==> src/rtl/mux_sel_sequencer_pkg.sv <==
// Shared types and sizes for the mux select sequencer.
//   N_CH  : channel count, tied to the 3-bit mux select
//   SEL_W : select width
//   CNT_W : dwell counter width (saturates at 255)
package mux_sel_pkg;
    localparam int N_CH  = 8;
    localparam int SEL_W = 3;
    localparam int CNT_W = 8;

    typedef enum logic [1:0] {
        IDLE   = 2'd0,
        SETTLE = 2'd1,
        DWELL  = 2'd2
    } state_e;
endpackage

==> src/rtl/mux_sel_sequencer_if.sv <==
// Request/select bundle between the channel requesters/consumer and the
// sequencer.
//   master : sequencer side (drives s, grant, sel_valid, timeout, busy)
//   slave  : requester/consumer side (drives req, ack)
interface mux_sel_if;
    import mux_sel_pkg::*;

    logic [N_CH-1:0]  req;
    logic             ack;
    logic [SEL_W-1:0] s;
    logic [N_CH-1:0]  grant;
    logic             sel_valid;
    logic             timeout;
    logic             busy;

    modport master (input req, ack, output s, grant, sel_valid, timeout, busy);
    modport slave  (output req, ack, input s, grant, sel_valid, timeout, busy);
endinterface

==> src/rtl/mux_sel_sequencer_rr_pick.sv <==
// Combinational round-robin picker.
//   req   in  : per-channel request
//   last  in  : most recently served channel (lowest priority)
//   found out : any request present
//   idx   out : first requester searching last+1 .. last with wrap-around
module rr_pick
    import mux_sel_pkg::*;
(
    input  logic [N_CH-1:0]  req,
    input  logic [SEL_W-1:0] last,
    output logic             found,
    output logic [SEL_W-1:0] idx
);
    always_comb begin
        logic [SEL_W-1:0] ch;
        found = 1'b0;
        idx   = last;
        ch    = '0;
        // Offset N_CH wraps to last itself, so it is checked last.
        for (int i = 1; i <= N_CH; i++) begin
            ch = last + SEL_W'(i);
            if (!found && req[ch]) begin
                found = 1'b1;
                idx   = ch;
            end
        end
    end
endmodule

==> src/rtl/mux_sel_sequencer.sv <==
// Round-robin select sequencer for the 8:1 decoder/tristate mux.
// Grants one channel at a time, holds it for a bounded dwell window and
// leaves at least one all-zero grant cycle between selections.
//   clk, rst  : clock, async active-high reset
//   bus       : mux_sel_if.master (req/ack in; s/grant/sel_valid/timeout/busy out)
//   MIN_DWELL : cycles of sel_valid before ack is honoured (>=1)
//   MAX_DWELL : sel_valid timeout in cycles, 0 disables (<=255)
module mux_sel_sequencer
    import mux_sel_pkg::*;
#(
    parameter int MIN_DWELL = 4,
    parameter int MAX_DWELL = 64
)(
    input  logic     clk,
    input  logic     rst,
    mux_sel_if.master bus
);
    localparam logic [CNT_W-1:0] MIN_M1 = CNT_W'(MIN_DWELL - 1);
    localparam logic [CNT_W-1:0] MAX_M1 = CNT_W'((MAX_DWELL == 0) ? 0 : MAX_DWELL - 1);

    state_e           state_q, state_d;
    logic [SEL_W-1:0] s_q, s_d, last_q, last_d;
    logic [N_CH-1:0]  grant_q, grant_d;
    logic             sel_valid_q, sel_valid_d;
    logic             timeout_q, timeout_d;
    logic             busy_q, busy_d;
    logic [CNT_W-1:0] cnt_q, cnt_d;

    logic             found;
    logic [SEL_W-1:0] pick_idx;
    logic             rel_norm, rel_abort, rel_to;

    rr_pick u_pick (
        .req   (bus.req),
        .last  (last_q),
        .found (found),
        .idx   (pick_idx)
    );

    // Release causes; a normal release wins over an abort, and timeout only
    // fires when neither of the others applies.
    assign rel_norm  = bus.ack && (cnt_q >= MIN_M1);
    assign rel_abort = !bus.req[s_q];
    assign rel_to    = (MAX_DWELL != 0) && (cnt_q == MAX_M1) && !rel_norm && !rel_abort;

    always_comb begin
        state_d     = state_q;
        s_d         = s_q;
        last_d      = last_q;
        grant_d     = grant_q;
        sel_valid_d = sel_valid_q;
        busy_d      = busy_q;
        cnt_d       = cnt_q;
        timeout_d   = 1'b0;
        case (state_q)
            IDLE: begin
                if (found) begin
                    s_d     = pick_idx;
                    grant_d = {{(N_CH-1){1'b0}}, 1'b1} << pick_idx;
                    busy_d  = 1'b1;
                    state_d = SETTLE;
                end
            end
            SETTLE: begin
                sel_valid_d = 1'b1;
                cnt_d       = '0;
                state_d     = DWELL;
            end
            DWELL: begin
                cnt_d = (cnt_q == '1) ? cnt_q : cnt_q + 1'b1;
                if (rel_norm || rel_abort || rel_to) begin
                    grant_d     = '0;
                    sel_valid_d = 1'b0;
                    busy_d      = 1'b0;
                    last_d      = s_q;
                    timeout_d   = rel_to;
                    state_d     = IDLE;
                end
            end
            default: state_d = IDLE;
        endcase
    end

    always_ff @(posedge clk or posedge rst) begin
        if (rst) begin
            state_q     <= IDLE;
            s_q         <= '0;
            last_q      <= SEL_W'(N_CH - 1);
            grant_q     <= '0;
            sel_valid_q <= 1'b0;
            timeout_q   <= 1'b0;
            busy_q      <= 1'b0;
            cnt_q       <= '0;
        end else begin
            state_q     <= state_d;
            s_q         <= s_d;
            last_q      <= last_d;
            grant_q     <= grant_d;
            sel_valid_q <= sel_valid_d;
            timeout_q   <= timeout_d;
            busy_q      <= busy_d;
            cnt_q       <= cnt_d;
        end
    end

    assign bus.s         = s_q;
    assign bus.grant     = grant_q;
    assign bus.sel_valid = sel_valid_q;
    assign bus.timeout   = timeout_q;
    assign bus.busy      = busy_q;
endmodule

==> src/flat_wrapper.sv <==
// flat-port wrapper written by rule: the top's interface ports become plain ports
module mux_sel_sequencer_flat import mux_sel_pkg::*;
#(
    parameter int MIN_DWELL = 4,
    parameter int MAX_DWELL = 64
)
  (clk, rst, bus_req, bus_ack, bus_s, bus_grant, bus_sel_valid, bus_timeout, bus_busy);
  mux_sel_if bus_i ();
  input  logic clk;
  input  logic rst;
  input wire logic [$bits(bus_i.req)-1:0] bus_req;
  input wire logic [$bits(bus_i.ack)-1:0] bus_ack;
  output wire logic [$bits(bus_i.s)-1:0] bus_s;
  output wire logic [$bits(bus_i.grant)-1:0] bus_grant;
  output wire logic [$bits(bus_i.sel_valid)-1:0] bus_sel_valid;
  output wire logic [$bits(bus_i.timeout)-1:0] bus_timeout;
  output wire logic [$bits(bus_i.busy)-1:0] bus_busy;
  assign bus_i.req = bus_req;
  assign bus_i.ack = bus_ack;
  assign bus_s = bus_i.s;
  assign bus_grant = bus_i.grant;
  assign bus_sel_valid = bus_i.sel_valid;
  assign bus_timeout = bus_i.timeout;
  assign bus_busy = bus_i.busy;
  mux_sel_sequencer #(.MIN_DWELL(MIN_DWELL), .MAX_DWELL(MAX_DWELL)) u_core (.clk(clk), .rst(rst), .bus(bus_i));
endmodule
==> config.mk <==
export PLATFORM = ihp-sg13g2
export DESIGN_NAME = mux_sel_sequencer_flat
export DESIGN_NICKNAME = d
export VERILOG_FILES = /design/src/rtl/mux_sel_sequencer_pkg.sv /design/src/rtl/mux_sel_sequencer_if.sv /design/src/rtl/mux_sel_sequencer_rr_pick.sv /design/src/rtl/mux_sel_sequencer.sv /design/src/flat_wrapper.sv
export SDC_FILE = /design/constraint.sdc
export NUM_CORES = 1
export LEC_CHECK = 0
export BUFFER_PORTS_ARGS = -buffer_cell sg13g2_buf_2
export CAP_MARGIN = 20
export CORE_MARGIN = 20
export CORE_UTILIZATION = 30
export CTS_CLUSTER_SIZE = 8
export DETAILED_ROUTE_END_ITERATION = 10
export GPL_ROUTABILITY_DRIVEN = 0
export PLACE_DENSITY = 0.54
export SLEW_MARGIN = 40
export SYNTH_ARGS = -nofsm -noshare
export SYNTH_HDL_FRONTEND = slang
export SYNTH_SLANG_ARGS = --single-unit
==> constraint.sdc <==
create_clock -name clk -period 2.7 [get_ports clk]
set_input_delay 0.27 -clock clk [delete_from_list [all_inputs] [get_ports clk]]
set_output_delay 0.27 -clock clk [all_outputs]
set_load 0.03 [all_outputs]
### After elaboration in Yosys (flattened, before gate mapping)

Index checks and enable logic that the tools add are counted.

* $add $sub $neg: 8
* magnitude comparators: 10
* equality and inequality tests: 7
* shift-type cells: 1
* muxes and demuxes: 48
* reductions and logical operators: 30

Operators by type and width (number)
* 3-bit by 4-bit < comparator with 1-bit output, second input constant: 9
* 8-bit case mux with 2 select lines: 2
* 1-bit binary-select mux with 3-bit select: 9
* 3-bit 2-to-1 mux: 8
* 8-bit 2-to-1 mux: 3
* 1-bit 2-to-1 mux: 21
* 3-bit adder, second input constant: 4
* 1-bit logical AND: 10
* 2-bit AND reduction: 5
* 1-bit zero test: 9
* 8-bit by 1-bit adder with 8-bit output, second input constant: 1
* 8-bit by 6-bit == test with 1-bit output, second input constant: 1
* 8-bit == test, second input constant: 1
* 8-bit by 2-bit greater-or-equal comparator with 1-bit output, second input constant: 1
* 1-bit by 3-bit << shifter with 8-bit output, first input constant: 1
* 3-bit by 2-bit adder with 3-bit output, second input constant: 2
* 2-bit case mux with 3 select lines: 1
* 2-bit 2-to-1 mux: 2
* 2-bit by 1-bit != test with 1-bit output, second input constant: 2
* 1-bit case mux with 2 select lines: 2
* 2-bit nonzero test: 2
* 3-bit by 1-bit adder with 3-bit output, second input constant: 1
* 3-bit AND reduction: 1
* 2-bit by 1-bit == test with 1-bit output, second input constant: 1
* 4 further kinds: 5

* bits in registers: 27
* input port bits: 11
* output and inout port bits: 14
* logic and storage cells: 112

### Longest topological paths before layout

Gate-level depths: netlist (run 1).

* depth in word-level cells: 28
* gate-level depth with buffers: 13
* depth with buffers taken out: 9

### Modules after synthesis

From an unflattened synthesis (run 1), not the netlist that was laid out.

* cells, all modules: 240
* area total of the unflattened synthesis: 3855.4 um2

Modules (own cells, without submodules)
* mux_sel_sequencer: times used 1, cells an instance 147, area an instance 2494.7 um2
* rr_pick: times used 1, cells an instance 93, area an instance 1360.6 um2

### Worst setup path before layout (run 1)

No wires, ideal clock.

* path kind: input port to flip-flop
* from: input port bus_req[5]
* to: register u_core.grant_q[6] (netlist: u_core.bus.grant[6])
* setup time: 129 ps
* data arrival time: 1532 ps
* data required time: 2571 ps
* setup slack: 1040 ps
* cell stages on the path: 9
* path buffers: 1
* cell sequence: buf_2 -> mux4_1 -> mux2_1 -> nor4_2 -> nand3_1 -> a21o_1 -> a221oi_1 -> o21ai_1 -> o21ai_1

* cells in the longest elaborated chain, start to end: 27
* elaborated cells between the ends (all ways): 58

RTL lines
* start: declaration: line flat_wrapper.sv:11 `input wire logic [$bits(bus_i.req)-1:0] bus_req;`
* 1-bit binary-select mux with 3-bit select: line mux_sel_sequencer_rr_pick.sv:22 `if (!found && req[ch]) begin`
* 1-bit 2-to-1 mux (implied by the code): line mux_sel_sequencer_rr_pick.sv:22
* 1-bit 2-to-1 mux: line mux_sel_sequencer_rr_pick.sv:22
* 1-bit zero test: line mux_sel_sequencer_rr_pick.sv:22
* 1-bit logical AND: line mux_sel_sequencer_rr_pick.sv:22
* 1-bit 2-to-1 mux: line mux_sel_sequencer_rr_pick.sv:22
* 1-bit zero test: line mux_sel_sequencer_rr_pick.sv:22
* 1-bit logical AND: line mux_sel_sequencer_rr_pick.sv:22
* [... 11 more ...]
* 1-bit logical AND: line mux_sel_sequencer_rr_pick.sv:22
* 1-bit 2-to-1 mux: line mux_sel_sequencer_rr_pick.sv:22
* 1-bit zero test: line mux_sel_sequencer_rr_pick.sv:22
* 1-bit logical AND: line mux_sel_sequencer_rr_pick.sv:22
* 3-bit 2-to-1 mux: line mux_sel_sequencer_rr_pick.sv:22
* 1-bit by 3-bit << shifter with 8-bit output: line mux_sel_sequencer.sv:59 `grant_d = {{(N_CH-1){1'b0}}, 1'b1} << pick_idx;`
* 8-bit 2-to-1 mux: line mux_sel_sequencer.sv:57 `if (found) begin`
* 8-bit case mux with 2 select lines: line mux_sel_sequencer.sv:55 `case (state_q)`
* end signal: assignment: line mux_sel_sequencer.sv:98 `grant_q <= grant_d;`
* end: declaration: line mux_sel_sequencer.sv:23 `logic [N_CH-1:0] grant_q, grant_d;`

Several ways; a longest one is shown, not always the timed one. The select of a mux whose other input is x is not followed.
A chain may end at the register's enable or synchronous reset.

### Final worst setup path (run 1)

* from: register u_core.last_q[1]
* to: register u_core.grant_q[6] (netlist: u_core.bus.grant[6])

* cells in the longest elaborated chain, start to end: 28
* elaborated cells between the ends (all ways): 58

RTL lines
* start: declaration: line mux_sel_sequencer.sv:22 `logic [SEL_W-1:0] s_q, s_d, last_q, last_d;`
* start signal: assignment: line mux_sel_sequencer.sv:88 `last_q <= SEL_W'(N_CH - 1);`
* start signal: assignment: line mux_sel_sequencer.sv:97 `last_q <= last_d;`
* 3-bit by 1-bit adder with 3-bit output: line mux_sel_sequencer_rr_pick.sv:21 `ch = last + SEL_W'(i);`
* 1-bit binary-select mux with 3-bit select: line mux_sel_sequencer_rr_pick.sv:22
* 1-bit 2-to-1 mux (implied by the code): line mux_sel_sequencer_rr_pick.sv:22
* 1-bit 2-to-1 mux: line mux_sel_sequencer_rr_pick.sv:22
* 1-bit zero test: line mux_sel_sequencer_rr_pick.sv:22
* 1-bit logical AND: line mux_sel_sequencer_rr_pick.sv:22
* 1-bit 2-to-1 mux: line mux_sel_sequencer_rr_pick.sv:22
* 1-bit zero test: line mux_sel_sequencer_rr_pick.sv:22
* [... 12 more ...]
* 1-bit logical AND: line mux_sel_sequencer_rr_pick.sv:22
* 1-bit 2-to-1 mux: line mux_sel_sequencer_rr_pick.sv:22
* 1-bit zero test: line mux_sel_sequencer_rr_pick.sv:22
* 1-bit logical AND: line mux_sel_sequencer_rr_pick.sv:22
* 3-bit 2-to-1 mux: line mux_sel_sequencer_rr_pick.sv:22
* 1-bit by 3-bit << shifter with 8-bit output: line mux_sel_sequencer.sv:59
* 8-bit 2-to-1 mux: line mux_sel_sequencer.sv:57
* 8-bit case mux with 2 select lines: line mux_sel_sequencer.sv:55

Several ways; a longest one is shown, not always the timed one. The select of a mux whose other input is x is not followed.

==> qor.log, run 1 <==
[cells_and_area] ant diodes 0
[cells_and_area] fraction of final layout cells with drive strength greater than 1 11.1%
[sta] max-fanout violation count 0
[clock_tree] number of cells upsized or downsized after cts 0
[critical_path] Register-to-Register Setup Slack 0.62 ns
[yosys] Yosys reg bits 27
[routing] number of optimization iterations in the first detailed-route pass 4
[global_routing] GR Overflow Total 0
[yosys] Post-Syn Nets 265
[placed_design] count of buffers from port buffering 24
[critical_path] Slowest cell on crit path sg13g2_nand3_1
[clock_tree] Num Clock Sinks 27
[outcome] result of the run finished clean
[sta] number of endpoints with negative hold slack in the final report 0
[cells_and_area] synth-to-layout area growth 5.61%
[hold_path] hold crit path type reg -> reg
[routing] via density per instance 6.59
[critical_path] CP endpoint kind flip-flop
[sta] headroom to the max-slew limit 83.7%
[critical_path] launching point of the worst reg2reg path u_core.last_q[1]
[global_routing] vias in the first global route 1950
[sta] clock tree skew after final layout 0.00392 ns
[clock_tree] Post-CTS Setup Inserts 0
[routing] Routed WL 7400 um
[routing] Metal4 WL 44 um
[sta] count of endpoints failing setup in the final report 0
[routing] detailed-route via count 1904
[routing] Routed WL per cell 25.6 um
[sta] smallest hold slack 0.288 ns
[clock_tree] htree depth 2
[critical_path] startpoint-to-endpoint class of the critical path reg -> reg
[critical_path] end point of the critical path u_core.bus.grant[6]
[critical_path] nature of the critical path startpoint flip-flop
[power] Static Leakage 537 nW
[sta] setup repair after global routing missed its margin no
[clock_tree] worst-case clock buffer depth 2
[routing] length of routed wiring on Metal2 3590 um
[global_routing] wire length of the first global-routing pass 11800 um
[clock_tree] CTS Root Cell sg13g2_buf_4
[placed_design] post-placement cell count 283
[yosys] mean post-synth cell area 15.4 um^2
[routing] DRC marker count from the first detailed-route iteration 119
[cells_and_area] most frequent cells in the layout sg13g2_o21ai_1 (31), sg13g2_nand2_1 (27), sg13g2_dfrbpq_1 (27)
[power] total design power 2.18 mW
[critical_path] crit-path max FO 8
[die] die boundary height 154 um
[cells_and_area] number of fillers in the final layout 826
[die] count of boundary I/O pins 25
[routing] drc violations 0
[die] floorplan die width 154 um
[hold_path] count of cells along the worst hold path 2
[die] core outline area 12500 um^2
[clock_tree] clock input transition at the sequential cells of the worst setup and hold paths 0.05 ns
[routing] Metal3 wirelength from detailed routing 3760 um
[yosys] number of unique standard cell types used by synthesis 30
[sta] aggregate negative setup slack 0 ns
[sta] final cycle utilization of the critical path 77.1%
[die] die outline area 23800 um^2
[critical_path] maximum single-stage delay on the critical path 0.25 ns
[yosys] proportion of synthesized chip area in sequential cells 33.8%
[power] peak supply drop 0.00742 V
[global_routing] maximum number of pins on one net before global-route repair 9
[yosys] number of synthesis warnings 1
[clock_tree] clock tree from TritonCTS built
[cells_and_area] net count of the finished layout 301
[routing] final antenna-violating net count 0
[run] max cap viols 0
[placed_design] Final HPWL DP 5920 um
[critical_path] required time of the worst setup path 2.76 ns
[global_routing] antenna violations before repair 0
[critical_path] crit path DAT 2.15 ns
[yosys] cell area after technology mapping 3910 um^2
[die] Cell Rows 29
[cells_and_area] number of standard cells in the final layout excluding fillers 289
[clock_tree] # hold bufs at CTS 0
[critical_path] Critical Path Start u_core.last_q[1]
[sta] max-slew violations 0
[sta] worst-margin pin slew 0.409 ns
[critical_path] Cell Chain, Critical Path buf_1, buf_1, mux4_1, mux2_1, nor4_2, nand3_1, a21o_1, a221oi_1, o21ai_1, o21ai_1
[global_routing] Tot GR Track Use 4.17%
[power] P per Cell Area 529 nW/um^2
[yosys] Post-Syn Instances 254
[sta] final critical path time including I/O delays and setup 2.08 ns
[cells_and_area] most frequent standard cell in the layout excluding fill and tap cells sg13g2_o21ai_1
[sta] timing-limited maximum frequency 480 MHz
[clock_tree] clock latency of the later-clocked register in the worst-skew pair 0.20 ns
[critical_path] Register-to-Register Path Depth 10
[die] Starting Density 31.4%
[placed_design] worst slack at placement 0.616 ns
[clock_tree] TritonCTS buffer count 5
[sta] Worst Setup Slack, final 0.619 ns
[critical_path] Reg2Reg Capture Point u_core.bus.grant[6]
[die] tap cell count 0
==> logic make-up (layout without fill, tap and decap cells) <==
group	after synthesis	count (layout)	share of synthesized area, %
AO/OA/AOI/OAI	61	61	15.7
XOR/XNOR	8	8	2.97
buffers and inverters	29	64	7.61
flip-flops	27	27	33.8
multiplexers	23	23	16.3
AND/OR/NAND/NOR	106	106	23.6
==> area by class of cell <==
class | count | area [um^2] | share of cell area [%]
repair buffers | 43 | 357 | 8.65
multi-input cells | 198 | 2290 | 55.5
clock inverters | 1 | 5.44 | 0.132
inverters | 15 | 81.6 | 1.98
flip-flops and latches | 27 | 1320 | 32.0
clock buffers | 5 | 72.6 | 1.76
==> worst min path at each step <==
stage | from | to | slack, ns
3_5_place_dp | u_core.bus.grant[2] | u_core.bus.grant[2] | 0.28
5_1_grt | u_core.bus.grant[0] | u_core.bus.grant[0] | 0.30
4_1_cts | u_core.bus.grant[0] | u_core.bus.grant[0] | 0.29
3_3_place_gp | u_core.bus.grant[0] | u_core.bus.grant[0] | 0.27
2_1_floorplan | u_core.cnt_q[1] | u_core.cnt_q[1] | 0.26
6_report | u_core.bus.grant[3] | u_core.bus.grant[3] | 0.29
==> worst max-delay path: cells and delay by family (launching register included) <==
family	cells	cell delay [ns]
compound gates	4	0.62
buf+inv	2	0.37
flops	1	0.24
mux	2	0.34
simple gates	2	0.39
==> synthesized netlist by cell type <==
library cell,instances,area (um^2)
sg13g2_o21ai_1,31,281
sg13g2_dfrbpq_1,27,1320
sg13g2_nand2_1,27,196
sg13g2_nor2_1,20,145
sg13g2_inv_1,15,81.6
sg13g2_nand2b_1,15,136
sg13g2_a21oi_1,13,118
sg13g2_mux2_1,12,218
sg13g2_nand3_1,12,109
sg13g2_mux4_1,11,419
sg13g2_a21o_1,9,114
sg13g2_and2_1,9,81.6
sg13g2_xnor2_1,6,87.1
sg13g2_buf_2,5,45.4
sg13g2_nor3_1,5,45.4
sg13g2_a221oi_1,4,58.1
sg13g2_a22oi_1,4,43.4
sg13g2_buf_4,4,58.1
sg13g2_nor2b_1,4,36.3
sg13g2_buf_1,3,21.8
sg13g2_nand3b_1,3,38.1
sg13g2_and4_1,2,29.0
sg13g2_buf_16,2,90.7
sg13g2_nand4_1,2,21.8
sg13g2_nor4_1,2,21.8
sg13g2_or2_1,2,18.1
sg13g2_xor2_1,2,29.0
sg13g2_and3_1,1,12.7
sg13g2_nor2_2,1,10.9
sg13g2_nor4_2,1,21.8
==> registers in the layout (all words and copies together) (netlist names) <==
signal and flops:
u_core.state_q 2, u_core.cnt_q 8, u_core.bus.grant 8, u_core.bus.sel_valid 1, u_core.bus.busy 1, u_core.bus.s 3, u_core.last_q 3, u_core.bus.timeout 1
==> power breakdown <==
| group | total [mW] | switching [mW] | internal (mW) |
|---|---|---|---|
| clock network | 0.154 | 0.0839 | 0.0697 |
| registers | 0.790 | 0.0834 | 0.707 |
| logic | 1.24 | 0.686 | 0.554 |
==> per-stage QoR <==
stage                     utilization (%)  instance area, um^2
after floorplan                         -                 3910
after global placement               32.5                 4050
after detailed placement             32.5                 4050
after CTS                            33.1                 4130
after global routing                 33.1                 4130
final                                33.1                 4130
==> per-layer routing <==
metal | track usage [%] | part of all wire, % | up-vias
Metal3 | 7.30 | 51 | 11
Metal5 | 0 | 0 | -
Metal1 | - | - | 1001
Metal4 | 0 | 0.59 | 0
Metal2 | 9.60 | 49 | 892
No activity file was read; power rests on OpenSTA's default activity.
==> run 2: changes to the inputs <==
- ABC_AREA: default -> 1
- PLACE_DENSITY: 0.54 -> 0.56
- clock period: 2.7 -> 1.71 ns (I/O delays scaled with it)
==> qor.log, run 2 <==
[global_routing] GR Overflow Total 0
[critical_path] Reg2Reg Capture Point u_core.bus.grant[3]
[placed_design] count of buffers from port buffering 24
[yosys] most common cell in the synthesized netlist sg13g2_nand2_1
[hold_path] hold crit path type in -> reg
[critical_path] startpoint-to-endpoint class of the critical path reg -> reg
[clock_tree] worst-case clock buffer depth 2
[yosys] number of unique standard cell types used by synthesis 24
[cells_and_area] number of fillers in the final layout 744
[clock_tree] htree depth 2
[yosys] proportion of synthesized chip area in sequential cells 38.2%
[yosys] number of synthesis warnings 1
[cells_and_area] ant diodes 0
[yosys] Post-Syn Nets 288
[die] die outline area 21700 um^2
[critical_path] required time of the worst setup path 1.79 ns
[yosys] Yosys reg bits 27
[die] core outline area 10900 um^2
[global_routing] antenna violations before repair 0
[cells_and_area] most frequent standard cell in the layout excluding fill and tap cells sg13g2_nand2_1
[sta] count of endpoints failing setup in the final report 0
[critical_path] Slowest cell on crit path sg13g2_dfrbpq_2
[clock_tree] clock latency of the later-clocked register in the worst-skew pair 0.19 ns
[yosys] Synth area leader sg13g2_dfrbpq_1
[cells_and_area] area occupied by multi-input gates 1910 um^2
[cells_and_area] synth-to-layout area growth 15.7%
[clock_tree] Num Clock Sinks 27
[cells_and_area] share of the core filled with cells 36.7%
[outcome] result of the run finished clean
[cells_and_area] net count of the finished layout 348
[sta] headroom to the max-slew limit 91.0%
[global_routing] wire length of the first global-routing pass 10700 um
[sta] clock tree skew after final layout 0.000605 ns
[routing] DRC marker count from the first detailed-route iteration 102
[routing] Routed WL 6550 um
[yosys] Post-Syn Instances 277
[yosys] cell area after technology mapping 3460 um^2
[die] tap cell count 0
[critical_path] Register-to-Register Setup Slack 0.02 ns
[critical_path] nature of the critical path startpoint flip-flop
[clock_tree] clock tree from TritonCTS built
[critical_path] Register-to-Register Path Depth 17
[die] die boundary height 147 um
[critical_path] launching point of the worst reg2reg path u_core.last_q[0]
[yosys] leading cell types by total area after synthesis sg13g2_dfrbpq_1 (38%), sg13g2_nand2_1 (18%), sg13g2_nand3_1 (6.5%)
[die] Cell Rows 27
[sta] worst-margin pin slew 0.226 ns
[routing] Routed WL per cell 19.5 um
[critical_path] CP endpoint kind flip-flop
[global_routing] maximum number of pins on one net before global-route repair 9
[sta] final cycle utilization of the critical path 98.7%
[cells_and_area] fraction of final layout cells with drive strength greater than 1 25.0%
[die] Starting Density 31.7%
[die] count of boundary I/O pins 25
[critical_path] crit-path max FO 5
[routing] number of optimization iterations in the first detailed-route pass 4
[hold_path] sink of the worst hold path u_core.bus.timeout
[routing] detailed-route via count 1852
[run] max cap viols 0
[yosys] fraction of post-synthesis cell area in the top cell type by area 38.2%
[cells_and_area] most frequent cells in the layout sg13g2_nand2_1 (71), sg13g2_inv_1 (30), sg13g2_buf_2 (29)
[critical_path] maximum single-stage delay on the critical path 0.21 ns
[clock_tree] TritonCTS buffer count 5
[routing] final antenna-violating net count 0
[hold_path] count of cells along the worst hold path 5
[clock_tree] clock input transition at the sequential cells of the worst setup and hold paths 0.05 ns
[sta] max-fanout violation count 0
[die] floorplan die width 147 um
[clock_tree] CTS Root Cell sg13g2_buf_4
[routing] drc violations 0
[global_routing] vias in the first global route 1850
[yosys] mean post-synth cell area 12.5 um^2
[sta] setup repair after global routing missed its margin yes
[sta] timing-limited maximum frequency 593 MHz
[critical_path] Cell Chain, Critical Path buf_2, nand2_2, inv_2, nor2_2, nand2_2, nand3_1, nand2_2, nor2_2, nand2_2, nor2b_2, nand3_1, nand2_1, xnor2_1, inv_2, nor2_2, nand2_1, nand2_1
[sta] number of endpoints with negative hold slack in the final report 0
[sta] final critical path time including I/O delays and setup 1.69 ns
[cells_and_area] area used by sequential logic in the layout 1330 um^2
[sta] max-slew violations 0
[clock_tree] # hold bufs at CTS 0
[global_routing] Tot GR Track Use 4.20%
[yosys] Primary FF master, synth sg13g2_dfrbpq_1
[yosys] top cell types by occurrence after synthesis sg13g2_nand2_1 (86), sg13g2_inv_1 (31), sg13g2_dfrbpq_1 (27)
[hold_path] Worst Min Path Start bus_ack
[critical_path] Most Frequent Cell on Critical Path sg13g2_nand2_2
[routing] via density per instance 5.51
[sta] smallest hold slack 0.274 ns
[critical_path] crit path DAT 1.77 ns
[placed_design] Final HPWL DP 5240 um
run 2: changes by cell type after synthesis, moves of 6 or more:
cell	previous run	this run
sg13g2_nand3_1	12	25
sg13g2_nand2b_1	15	6
sg13g2_nand2_2	0	10
sg13g2_a21o_1	9	3
sg13g2_nor2_2	1	7
sg13g2_mux4_1	11	0
sg13g2_mux2_1	12	0
sg13g2_o21ai_1	31	16
sg13g2_inv_1	15	31
sg13g2_nand2_1	27	86
run 2: how the worst max path moves through the flow:
stage                     startpoint                   to  slack (ns)  cells past startpoint
floorplan           u_core.last_q[1]  u_core.bus.grant[3]        0.21                     15
global placement    u_core.last_q[1]  u_core.bus.grant[6]       -0.01                     17
detailed placement  u_core.last_q[0]  u_core.bus.grant[1]       -0.02                     16
CTS                 u_core.last_q[0]  u_core.bus.grant[1]       0.009                     16
global route        u_core.last_q[0]  u_core.bus.grant[3]       -0.11                     17
finish              u_core.last_q[0]  u_core.bus.grant[3]        0.02                     17
run 2: layer usage:
| layer | part of all wire, % | vias to the layer above | wire length (um) | global-route usage, % |
|---|---|---|---|---|
| Metal1 | - | 1016 | - | - |
| Metal4 | 1.6 | 0 | 103 | 0 |
| Metal3 | 41 | 24 | 2710 | 6.55 |
| Metal2 | 57 | 812 | 3740 | 10.8 |
| Metal5 | 0 | - | 0 | 0 |
run 2: final cells by class:
type,instances,area share (%)
multi-input cells,211,47.7
inverters,34,4.84
clock buffers,5,1.81
flip-flops and latches,27,33.1
clock inverters,1,0.136
repair buffers,58,12.4
run 2: worst max-delay path: cells and delay by family (launching register included):
family,cells,cell delay (ns)
and+or+nand+nor,13,0.99
DFF,1,0.21
buffers and inverters,3,0.20
xor gates and xnor gates,1,0.17
run 2: kinds of logic (layout without fill, tap and decap cells):
logic type / after synthesis / in the layout / share of synthesized area [%]
and+or+nand+nor: 166 / 166 / 39.2
AOI/OAI and AO/OA: 38 / 38 / 10.6
xor gates and xnor gates: 7 / 7 / 2.93
DFF: 27 / 27 / 38.2
buffers and inverters: 39 / 98 / 9.06
run 2: through the flow:
step / TNS [ns] / instances / setup WS [ns] / instance area [um^2]
6_report: 0 / 336 / 0.0229 / 4010
5_1_grt: -0.838 / 336 / -0.112 / 4010
4_1_cts: 0 / 322 / 0.00939 / 3800
3_5_place_dp: -0.0961 / 315 / -0.0185 / 3700
3_3_place_gp: -0.0118 / 315 / -0.0118 / 3700
2_1_floorplan: 0 / 277 / 0.214 / 3460
run 2: timing repair:
| action | 4_1_cts | 5_1_grt |
|---|---|---|
| setup buffers | 1 | 14 |
| pin swaps | 1 | 20 |
| resized for setup | 3 | 26 |
| setup endpoints to repair | 8 | 12 |
Power of run 2 is left out: the tool's default activity adds up to more than one toggle a clock period on the data nets, which glitch-free logic cannot reach.
==> run 3: changes to the inputs <==
- BUFFER_PORTS_ARGS: -buffer_cell sg13g2_buf_2 -> default
- DONT_BUFFER_PORTS: default -> 1
- PLACE_DENSITY: 0.56 -> 0.54
==> qor.log, run 3 (same netlist as run 2, synthesis figures left out) <==
[sta] number of endpoints with negative hold slack in the final report 0
[sta] timing-limited maximum frequency 582 MHz
[clock_tree] clock tree from TritonCTS built
[cells_and_area] net count of the finished layout 334
[cells_and_area] most frequent standard cell in the layout excluding fill and tap cells sg13g2_nand2_1
[critical_path] CP delay by family, top simple AND/OR/NAND/NOR gates
[routing] DRC marker count from the first detailed-route iteration 89
[global_routing] antenna violations before repair 0
[placed_design] Final HPWL DP 5450 um
[sta] count of endpoints failing setup in the final report 2
[sta] final critical path time including I/O delays and setup 1.72 ns
[critical_path] Cell Chain, Critical Path nor2_2, buf_1, nor2_2, nand2_2, nand3_1, nand2_2, nor2_2, nand2_2, nor2b_2, nand3_1, nand2_1, xnor2_1, buf_1, nor2_2, nand2_2, nand2_1
[routing] length of routed wiring on Metal2 3670 um
[die] count of boundary I/O pins 25
[clock_tree] CTS Root Cell sg13g2_buf_4
[sta] clock tree skew after final layout 0.00279 ns
[critical_path] CP endpoint kind flip-flop
[sta] Worst Setup Slack, final -0.00807 ns
[cells_and_area] share of the core filled with cells 35.7%
[die] Cell Rows 27
[critical_path] crit-path max FO 6
[outcome] result of the run finished, violations left
[global_routing] GR Overflow Total 0
[hold_path] hold crit path type in -> async
[clock_tree] worst-case clock buffer depth 2
[critical_path] combined buffer and inverter count along the critical path 2
[routing] final antenna-violating net count 0
[routing] number of optimization iterations in the first detailed-route pass 4
[run] max cap viols 0
[clock_tree] TritonCTS buffer count 5
[die] floorplan die width 147 um
[sta] worst-margin pin slew 0.231 ns
[die] tap cell count 0
[routing] Metal3 wirelength from detailed routing 2940 um
[cells_and_area] most frequent cells in the layout sg13g2_nand2_1 (68), sg13g2_buf_1 (38), sg13g2_inv_1 (32)
[critical_path] Slowest cell on crit path sg13g2_dfrbpq_2
[outcome] failing checks negative setup slack
[cells_and_area] area used by sequential logic in the layout 1330 um^2
[placed_design] count of buffers from port buffering 0
[routing] detailed-route via count 1870
[clock_tree] clock input transition at the sequential cells of the worst setup and hold paths 0.05 ns
[sta] max-fanout violation count 0
[clock_tree] Num Clock Sinks 27
[sta] headroom to the max-slew limit 90.8%
[global_routing] maximum number of pins on one net before global-route repair 9
[clock_tree] htree depth 2
[routing] Top Metal Used Metal4
[critical_path] Register-to-Register Setup Slack -0.008 ns
[die] Starting Density 31.7%
[critical_path] startpoint-to-endpoint class of the critical path reg -> reg
[clock_tree] # hold bufs at CTS 0
[global_routing] vias in the first global route 1804
[sta] setup repair after global routing missed its margin yes
[critical_path] crit path DAT 1.80 ns
[die] die boundary height 147 um
[clock_tree] clock latency of the later-clocked register in the worst-skew pair 0.20 ns
[die] die outline area 21700 um^2
[routing] Metal4 WL 269 um
[global_routing] Tot GR Track Use 4.32%
[routing] drc violations 0
[routing] Routed WL per cell 21.4 um
[routing] via density per instance 5.81
[sta] max-slew violations 0
[routing] Routed WL 6880 um
[sta] final cycle utilization of the critical path 100%
[cells_and_area] area occupied by multi-input gates 1940 um^2
[global_routing] wire length of the first global-routing pass 10600 um
[die] core outline area 10900 um^2
[critical_path] required time of the worst setup path 1.79 ns
[critical_path] nature of the critical path startpoint flip-flop
[critical_path] maximum single-stage delay on the critical path 0.25 ns
[cells_and_area] ant diodes 0
[cells_and_area] number of fillers in the final layout 742
[cells_and_area] synth-to-layout area growth 12.6%
[cells_and_area] fraction of final layout cells with drive strength greater than 1 19.6%
run 3: timing repair:
item,CTS,global route
setup endpoints to repair,11,14
setup buffers,0,17
gates resized for setup,4,32
gates cloned,0,0
pin swaps,1,18
run 3: per-stage QoR:
step | area (um^2) | hold slack (ns) | cells | setup slack [ns] | TNS, ns
3_3_place_gp | 3550 | 0.282 | 300 | -0.0201 | -0.0258
5_1_grt | 3900 | 0.219 | 322 | -0.152 | -1.58
4_1_cts | 3640 | 0.214 | 306 | 0.00661 | 0
6_report | 3900 | 0.203 | 322 | -0.00807 | -0.0109
2_1_floorplan | 3460 | 0.264 | 277 | 0.214 | 0
3_5_place_dp | 3550 | 0.287 | 300 | -0.0627 | -0.391
run 3: worst register-to-register path: cells and delay by family, from the launching register on:
kind,cells,stage delay (ns)
buffers and inverters,2,0.18
flip-flops,1,0.25
XOR/XNOR,1,0.13
AND/OR/NAND/NOR,13,1.04
run 3: final timing paths:
path                                       end  cells after the start        startpoint
setup / recovery           u_core.bus.grant[2]                     16  u_core.last_q[0]
hold / removal                 u_core.cnt_q[4]                      1               rst
setup reg to reg           u_core.bus.grant[2]                     16  u_core.last_q[0]
hold reg to reg                u_core.cnt_q[4]                      1   u_core.cnt_q[4]
max in group asynchronous     u_core.last_q[1]                      2               rst
min in group clk            u_core.bus.timeout                      4           bus_ack
run 3: cell type report:
type	instances	share of cell area (%)
flip-flops and latches	27	34.0
repair buffers	44	9.35
clock buffers	5	1.86
multi-input cells	211	49.7
clock inverters	1	0.140
inverters	34	4.98
run 3: routing by layer:
layer / vias up / global-route usage, %
Metal4: 0 / 0
Metal3: 35 / 6.84
Metal2: 843 / 10.9
Metal5: - / 0
Metal1: 992 / -
Power of run 3 is left out for the same reason.
